<file path="src/rtl/hazard_ctrl.sv">
// hazard_ctrl: 5-stage pipeline sequencer with EX/MEM/WB scoreboard, hazard stalls, flush and freeze; forwarding/bypass only when HAZARD_CTRL_FWD_EN is defined.
module hazard_ctrl #(
    parameter int REG_ADDR_W = 5,
    parameter int CNT_W = 16
) (
    input  logic                  clk,
    input  logic                  rst,
    input  logic                  id_valid,
    input  logic [REG_ADDR_W-1:0] id_rs1,
    input  logic [REG_ADDR_W-1:0] id_rs2,
    input  logic                  id_use_rs1,
    input  logic                  id_use_rs2,
    input  logic [REG_ADDR_W-1:0] id_rd,
    input  logic                  id_reg_wr,
    input  logic                  id_is_load,
    input  logic                  ex_branch_taken,
    input  logic                  mem_busy,
    output logic                  if_en,
    output logic                  id_en,
    output logic                  ex_en,
    output logic                  mem_en,
    output logic                  wb_en,
    output logic                  id_ex_bubble,
    output logic                  if_id_flush,
    output logic [1:0]            fwd_a_sel,
    output logic [1:0]            fwd_b_sel,
    output logic                  id_byp_a,
    output logic                  id_byp_b,
    output logic [CNT_W-1:0]      stall_cnt
);
    typedef struct packed {
        logic                  valid;
        logic [REG_ADDR_W-1:0] rd;
        logic                  reg_wr;
        logic                  is_load;
        logic [REG_ADDR_W-1:0] rs1;
        logic [REG_ADDR_W-1:0] rs2;
        logic                  use_rs1;
        logic                  use_rs2;
    } entry_t;

    localparam logic [1:0] S_RESET  = 2'd0;
    localparam logic [1:0] S_FILL   = 2'd1;
    localparam logic [1:0] S_RUN    = 2'd2;
    localparam logic [1:0] S_FREEZE = 2'd3;

    logic [1:0] state, state_nxt;
    entry_t     sb [0:2];
    entry_t     id_entry;
    logic       live, go, flush, stall, hazard;

    function automatic logic hit(input entry_t e, input logic [REG_ADDR_W-1:0] r);
        return e.valid && e.reg_wr && (e.rd != '0) && (e.rd == r);
    endfunction

    always_comb begin
        id_entry.valid   = id_valid && !id_ex_bubble;
        id_entry.rd      = id_rd;
        id_entry.reg_wr  = id_reg_wr;
        id_entry.is_load = id_is_load;
        id_entry.rs1     = id_rs1;
        id_entry.rs2     = id_rs2;
        id_entry.use_rs1 = id_use_rs1;
        id_entry.use_rs2 = id_use_rs2;
    end

`ifdef HAZARD_CTRL_FWD_EN
    assign hazard = id_valid && sb[0].is_load &&
                    ((id_use_rs1 && hit(sb[0], id_rs1)) || (id_use_rs2 && hit(sb[0], id_rs2)));
    assign fwd_a_sel = !(sb[0].valid && sb[0].use_rs1) ? 2'b00 :
                       hit(sb[1], sb[0].rs1) ? 2'b01 : hit(sb[2], sb[0].rs1) ? 2'b10 : 2'b00;
    assign fwd_b_sel = !(sb[0].valid && sb[0].use_rs2) ? 2'b00 :
                       hit(sb[1], sb[0].rs2) ? 2'b01 : hit(sb[2], sb[0].rs2) ? 2'b10 : 2'b00;
    assign id_byp_a  = id_use_rs1 && hit(sb[2], id_rs1);
    assign id_byp_b  = id_use_rs2 && hit(sb[2], id_rs2);
`else
    // Without forwarding a consumer waits until its producer has left WB.
    assign hazard = id_valid &&
                    ((id_use_rs1 && (hit(sb[0], id_rs1) || hit(sb[1], id_rs1) || hit(sb[2], id_rs1))) ||
                     (id_use_rs2 && (hit(sb[0], id_rs2) || hit(sb[1], id_rs2) || hit(sb[2], id_rs2))));
    assign fwd_a_sel = 2'b00;
    assign fwd_b_sel = 2'b00;
    assign id_byp_a  = 1'b0;
    assign id_byp_b  = 1'b0;
`endif

    // FREEZE with mem_busy low already evaluates like RUN, so a freeze costs exactly the busy cycles.
    assign live  = (state == S_RUN) || (state == S_FREEZE);
    assign go    = (state == S_FILL) || (live && !mem_busy);
    assign flush = live && !mem_busy && ex_branch_taken;
    assign stall = live && !mem_busy && !ex_branch_taken && hazard;

    assign if_en        = go && !stall;
    assign id_en        = go && !stall;
    assign ex_en        = go;
    assign mem_en       = go;
    assign wb_en        = go;
    assign id_ex_bubble = flush || stall;
    assign if_id_flush  = flush;

    always_comb
        state_nxt = (state == S_RESET) ? S_FILL :
                    (state == S_FILL)  ? S_RUN  :
                    mem_busy           ? S_FREEZE : S_RUN;

    always_ff @(posedge clk or negedge rst) begin
        if (!rst) begin
            state     <= S_RESET;
            stall_cnt <= '0;
            for (int i = 0; i < 3; i++) sb[i] <= '0;
        end else begin
            state <= state_nxt;
            if (stall && !(&stall_cnt)) stall_cnt <= stall_cnt + CNT_W'(1);
            if (ex_en) sb[0] <= id_entry;
            if (mem_en) sb[1] <= sb[0];
            if (wb_en) sb[2] <= sb[1];
        end
    end
endmodule

</file>
<file path="config.mk">
export PLATFORM = ihp-sg13g2
export DESIGN_NAME = hazard_ctrl
export DESIGN_NICKNAME = d
export VERILOG_FILES = /design/src/rtl/hazard_ctrl.sv
export SDC_FILE = /design/constraint.sdc
export NUM_CORES = 1
export LEC_CHECK = 0
export BUFFER_PORTS_ARGS = -buffer_cell sg13g2_buf_2
export CORE_MARGIN = 18
export CORE_UTILIZATION = 55
export DETAILED_ROUTE_END_ITERATION = 12
export PLACE_DENSITY = 0.82
export REMOVE_ABC_BUFFERS = 1
export SLEW_MARGIN = 20
export SYNTH_ARGS = -nofsm -noshare
export SYNTH_HDL_FRONTEND = slang
export SYNTH_SLANG_ARGS = --single-unit
</file>
<file path="constraint.sdc">
create_clock -name clk -period 1.6 [get_ports clk]
set_input_delay 0.16 -clock clk [delete_from_list [all_inputs] [get_ports clk]]
set_output_delay 0.16 -clock clk [all_outputs]
set_load 0.03 [all_outputs]
</file>
==> results of run 1 <==
==> worst max-delay path, cell delays in order, from the launching register on <==
cell,delay [ns]
dfrbpq_2,0.21
nor4_2,0.18
a221oi_1,0.14
a22oi_1,0.16
a21o_1,0.17
nand3b_1,0.13
buf_2,0.15
==> cells by family (layout without fill, tap and decap cells) <==
logic type | count (synthesis) | in the layout | synth area share
simple gates | 62 | 62 | 0.145
xor+xnor | 39 | 39 | 0.144
flops | 39 | 39 | 0.486
compound gates | 32 | 32 | 0.0873
buf+inv | 24 | 98 | 0.0480
mux | 19 | 19 | 0.0878
other cells | 1 | 6 | 0.00185
==> registers in the layout (all words and copies together) (netlist names) <==
signal,cells
sb,21
stall_cnt,16
state,2
==> Yosys cell counts, drive strengths merged <==
master and instances:
and3 2, a21oi 15, or2 6, and4 2, xnor2 6, buf 14, a22oi 2, nand2 22
nand3 5, dfrbpq 39, nor3 4, nor2 3, nand4 5, a221oi 4, and2 2, nand2b 3
mux2 19, a21o 5, nand3b 1, o21ai 6, tielo 1, inv 10, xor2 33, nor4 7
==> metrics by stage <==
stage,setup slack (ns),cell area [um2]
after floorplan,0.109,3830
after global placement,0.168,4350
after detailed placement,0.132,4350
after CTS,0.00364,4510
after global routing,-0.0201,4680
final,0.0647,4680
==> routing by layer <==
layer   share of wire  wire, um
Metal2           0.59      4320
Metal3           0.39      2870
Metal4          0.014       100
Metal5              0         0
==> power breakdown <==
part / total (uW) / switching [uW] / internal [uW]
Combinational: 279 / 136 / 143
Clock: 428 / 220 / 208
Sequential: 1470 / 66.2 / 1410
==> worst max-delay path by stage <==
stage,endpoint,cells past startpoint
after detailed placement,stall_cnt[6],7
final,id_ex_bubble,6
after global routing,id_ex_bubble,6
after floorplan,id_en,3
after CTS,if_en,6
after global placement,stall_cnt[6],7
==> what timing repair did <==
action / CTS / global route
setup buffers: 2 / 16
endpoints found under the setup margin: 3 / 3
pin swaps: 2 / 10
resized for setup: 1 / 13
==> final cells by class <==
| type | count | area, um2 | area share |
|---|---|---|---|
| Sequential cell | 39 | 1920 | 0.411 |
| Multi-Input combinational cell | 152 | 1840 | 0.394 |
| Timing Repair Buffer | 78 | 682 | 0.146 |
| Clock buffer | 9 | 131 | 0.0279 |
| Inverter | 10 | 54.4 | 0.0116 |
| Tie cell | 6 | 43.5 | 0.00930 |
| Clock inverter | 1 | 5.44 | 0.00116 |
==> flow_summary_export.csv, run 1 <==
group,metric,value,unit
outcome,outcome,"complete, no violations",
critical_path,ff2ff_setup_slack,0.10,ns
timing,setup_viol,0,
final_layout,drive_above_1_share,0.247,
logic_synthesis,synth_area,0.00393,mm2
critical_path,crit_start,"sb[36]",
global_route,grt_pass1_wl,11000,um
global_route,antenna_found_initial,0,
floorplan,die_area,0.0145,mm2
clock_network,cts_buffers,9,
hold_path,hold_path.startpoint,"id_rd[3]",
hold_path,worstHoldPathType,"in -> reg",
global_route,metal4_usage,0,
floorplan,dieWidth,121,um
placement,dp.cells,267,
floorplan,taps,0,
final_layout,area_growth,19.2,%
critical_path,critPathCaptureType,"output pin",
final_layout,layout_commonest_cell,"buf_2",
timing,fin_setup_tns,0,ns
global_route,use_metal3,0.102,
global_route,grt_max_degree,9,
power,power_density,466,mW/mm2
clock_network,root_buffer,"buf_4",
drt,routed_wl,7290,um
global_route,overflow,0,
logic_synthesis,synth_seq_area_share,0.486,
final_layout,final_nets,320,
final_layout,fill_cells,331,
drt,dr.pass1.iters,4,
global_route,gr-usage-all-layers,0.0703,
critical_path,critPathLaunchType,"flop",
logic_synthesis,ys_top_cells_by_area,"dfrbpq_1, xor2_1, mux2_1, nand2_1, a21oi_1",
timing,drv_fanout,0,
critical_path,crit_required,1.44,ns
critical_path,r2r-end,"stall_cnt[6]",
power,ir_drop,3.41,mV
global_route,busiest_layer,"Metal2",
global_route,grt_use_metal2,0.190,
timing,fin_crit,1.54,ns
floorplan,io_pins,53,
floorplan,start_util,0.562,
power,finalPower,2180,uW
placement,portBuffers,45,
placement,hpwl,5510,um
clock_network,cts_tree,"built",
critical_path,crit_path_max_fanout,6,
drt,drt-initial-drc-count,105,
hold_path,hold_depth,3,
logic_synthesis,synthCells,216,
logic_synthesis,synth.top_cell.area_share,0.486,
placement,gp_congestion,0.476,
timing,hold_viol,0,
final_layout,mostFrequentLayoutCells,"buf_2, xor2_1, dfrbpq_1",
logic_synthesis,ys_warn_count,1,
drt,drc,0,
clock_network,hold_buffers,0,
final_layout,diodes,0,
floorplan,rows,22,
timing,timing.fmax,651,MHz
critical_path,ff2ff_path_depth,9,
logic_synthesis,post_synth.cell_area_avg,18.2,um2
drt,wire_per_inst,24.7,um
run,drv_cap,0,
clock_network,clock-sinks,39,
final_layout,finish.utilization,0.670,
floorplan,core-area,0.00699,mm2
timing,timing.hold.ws,0.0921,ns
logic_synthesis,synth_cell_types,30,
logic_synthesis,synth_top_area_cell,"dfrbpq_1",
power,leakagePower,0.174,uW
drt,ant_nets,0,
timing,fin_crit_sh,0.960,
critical_path,path_class,"reg -> out",
floorplan,die_h,121,um
clock_network,clkLatencyLatePin,0.23,ns
drt,vias_per_cell,5.71,
hold_path,hold_end,"sb[57]",
critical_path,worstPathArrival,1.38,ns
timing,slew_headroom,0.901,
final_layout,instances_no_fill,295,
logic_synthesis,yosys_register_bits,39,
critical_path,r2r_start,"sb[38]",
global_route,grt_pass1_vias,1733,
clock_network,path_clk_slew,0.04,ns
clock_network,htreeDepth,3,
timing,worstMarginPinSlew,0.248,ns
drt,vias,1685,
timing,slew_viol_final,0,
clock_network,clock_path_buffers,2,
timing,clock_skew,0.00601,ns
Power figures use the tool's default switching activity.
==> run 2: changes to the inputs <==
ABC_AREA = 1   (was unset)
PLACE_DENSITY = 0.81   (was 0.82)
==> flow_summary_export.csv, run 2 <==
group,metric,value,unit
outcome,outcome,"complete, no violations",
final_layout,final_nets,356,
final_layout,top_regs,"sb: 21 flops, stall_cnt: 16 flops, state: 2 flops",
drt,wire_per_inst,21.5,um
drt,drt-initial-drc-count,79,
logic_synthesis,yosys_register_bits,39,
run,drv_cap,0,
hold_path,hold_depth,3,
hold_path,hold_end,"sb[56]",
logic_synthesis,synth.top_cells.by_count,"dfrbpq_1, nand2_1, xor2_1",
timing,setup_viol,0,
power,power_switching,383,uW
logic_synthesis,synth.top_cell.area_share,0.468,
final_layout,finish.utilization,0.672,
final_layout,area_growth,17.5,%
drt,dr.pass1.iters,4,
timing,rsz0062_at_grt,"true",
drt,dr_wl_metal3,3120,um
timing,worstMarginPinSlew,0.230,ns
drt,metal2_length,3840,um
global_route,overflow,0,
global_route,antenna_found_initial,0,
final_layout,largest_reg_flops,21,
clock_network,clkLatencyLatePin,0.22,ns
timing,slew_viol_final,0,
clock_network,root_buffer,"buf_4",
critical_path,worstPathArrival,1.59,ns
critical_path,critPathCaptureType,"flop",
critical_path,critPathLaunchType,"flop",
placement,portBuffers,45,
timing,clock_skew,0.00848,ns
logic_synthesis,post_synth.cell_area_avg,15.6,um2
timing,hold_viol,0,
final_layout,drive_above_1_share,0.260,
power,intPower,1710,uW
floorplan,die_h,122,um
drt,vias_per_cell,5.58,
timing,drv_fanout,0,
logic_synthesis,synth_top_area_cell,"dfrbpq_1",
clock_network,cts_buffers,9,
global_route,grt_max_degree,9,
logic_synthesis,ys_warn_count,1,
floorplan,rows,22,
floorplan,io_pins,53,
final_layout,instances_no_fill,331,
timing,fin_crit,1.49,ns
logic_synthesis,ys_top_cells_by_area,"dfrbpq_1, xor2_1, nand2_1, nand3_1, mux2_1",
timing,fin_crit_sh,0.932,
timing,timing.fmax,670,MHz
global_route,gr-usage-all-layers,0.0684,
clock_network,cts_tree,"built",
critical_path,critical_path.top_delay_family,"simple AND/OR/NAND/NOR gates",
drt,vias,1846,
floorplan,core-area,0.00715,mm2
critical_path,max_stage_delay,0.19,ns
logic_synthesis,synthFlopType,"dfrbpq_1",
clock_network,clock-sinks,39,
global_route,grt_pass1_vias,1884,
power,ir_drop,8.94,mV
drt,routed_wl,7120,um
floorplan,dieWidth,122,um
critical_path,ff2ff_setup_slack,0.11,ns
power,power_frac_seq,0.688,
critical_path,r2r-end,"stall_cnt[1]",
critical_path,crit_required,1.70,ns
clock_network,path_clk_slew,0.05,ns
hold_path,hold_path.startpoint,"id_rd[2]",
critical_path,cp_slowest_cell,"dfrbpq_2",
drt,drc,0,
floorplan,taps,0,
power,leakagePower,0.171,uW
final_layout,layout_commonest_cell,"buf_2",
critical_path,ff2ff_path_depth,11,
critical_path,worstPathCellList,"nand2_2 > nor3_2 > nand4_1 > nor3_2 > nand3_1 > nor3_2 > nand3_1 > nand2_2 > buf_8 > nand2_1 > nand2_1",
final_layout,diodes,0,
critical_path,cp_common_cell,"nor3_2",
timing,slew_headroom,0.908,
logic_synthesis,synth_seq_area_share,0.468,
critical_path,path_class,"reg -> reg",
logic_synthesis,synth_cell_types,20,
logic_synthesis,synthCells,261,
clock_network,clock_path_buffers,2,
power,power_density,435,mW/mm2
floorplan,start_util,0.572,
logic_synthesis,synth.most_common_cell,"dfrbpq_1",
floorplan,die_area,0.0149,mm2
logic_synthesis,synth_area,0.00408,mm2
drt,dr_wl_metal4,162,um
power,swShare,0.183,
power,p_clk_frac,0.198,
placement,dp.cells,317,
clock_network,htreeDepth,3,
placement,hpwl,5660,um
critical_path,path_buf_inv,1,
critical_path,r2r_start,"stall_cnt[1]",
critical_path,crit_path_max_fanout,8,
hold_path,worstHoldPathType,"in -> reg",
final_layout,mostFrequentLayoutCells,"buf_2, nand2_1, dfrbpq_1",
drt,ant_nets,0,
placement,gp_congestion,0.458,
timing,timing.hold.ws,0.0947,ns
power,p_comb_frac,0.114,
global_route,grt_pass1_wl,11300,um
final_layout,largest-register,"sb",
-- run 2: worst register-to-register path: cells and delay by family, from the launching register on --
family	cells	stage delay, ns
buffers and inverters	1	0.10
and+or+nand+nor	10	1.08
DFF	1	0.19
-- run 2: worst max-delay path by stage --
stage               slack, ns    startpoint       endpoint  cells after the start
floorplan               -0.44  stall_cnt[0]   stall_cnt[1]                     10
global placement         0.05  stall_cnt[2]  stall_cnt[11]                     11
detailed placement       0.04  stall_cnt[2]  stall_cnt[11]                     11
CTS                      0.02        sb[55]          if_en                      8
global route            -0.03  stall_cnt[1]   stall_cnt[0]                     11
finish                   0.11  stall_cnt[1]   stall_cnt[1]                     11
-- run 2: through the flow --
step / cell area (um2) / setup slack [ns] / TNS, ns / power [uW]
floorplan: 3990 / -0.437 / -6.33 / 1590
global placement: 4560 / 0.0535 / 0 / 1670
detailed placement: 4560 / 0.0358 / 0 / 1680
CTS: 4700 / 0.0213 / 0 / 2100
global route: 4800 / -0.0261 / -0.108 / 2170
finish: 4800 / 0.108 / 0 / 2090
-- run 2: layout make-up --
| type | instances | area (um2) |
|---|---|---|
| fill | 365 | 2340 |
| sequential | 39 | 1920 |
| inverter | 21 | 118 |
| clock buffer | 9 | 131 |
| clock inverter | 1 | 5.44 |
| tie | 6 | 43.5 |
| multi-input combinational | 185 | 1950 |
| timing repair buffer | 70 | 635 |
-- run 2: cell families after synthesis --
| logic type | Yosys count | synth area share |
|---|---|---|
| compound gates | 20 | 0.0444 |
| xor+xnor | 38 | 0.135 |
| buf+inv | 36 | 0.0591 |
| flops | 39 | 0.468 |
| mux | 10 | 0.0444 |
| other cells | 1 | 0.00178 |
| simple gates | 117 | 0.247 |
-- run 2: power by group through the flow --
| stage | logic [uW] | registers, uW | clock network, uW |
|---|---|---|---|
| after floorplan | 150 | 1440 | 0 |
| after global placement | 228 | 1450 | 0 |
| after detailed placement | 234 | 1450 | 0 |
| after CTS | 235 | 1440 | 427 |
| after global routing | 264 | 1440 | 464 |
| final | 237 | 1440 | 414 |
-- run 2: repair_timing --
action | CTS | global route
pin swaps | 0 | 4
endpoints found under the setup margin | 2 | 18
resized for setup | 1 | 17
hold buffers | 0 | 0
setup buffers | 0 | 4
-- run 2: routing by layer --
layer,vias up,GRT usage,part of all wire
Metal5,-,0,0
Metal4,0,0,0.023
Metal3,24,0.107,0.44
Metal2,815,0.175,0.54
Metal1,1007,-,-
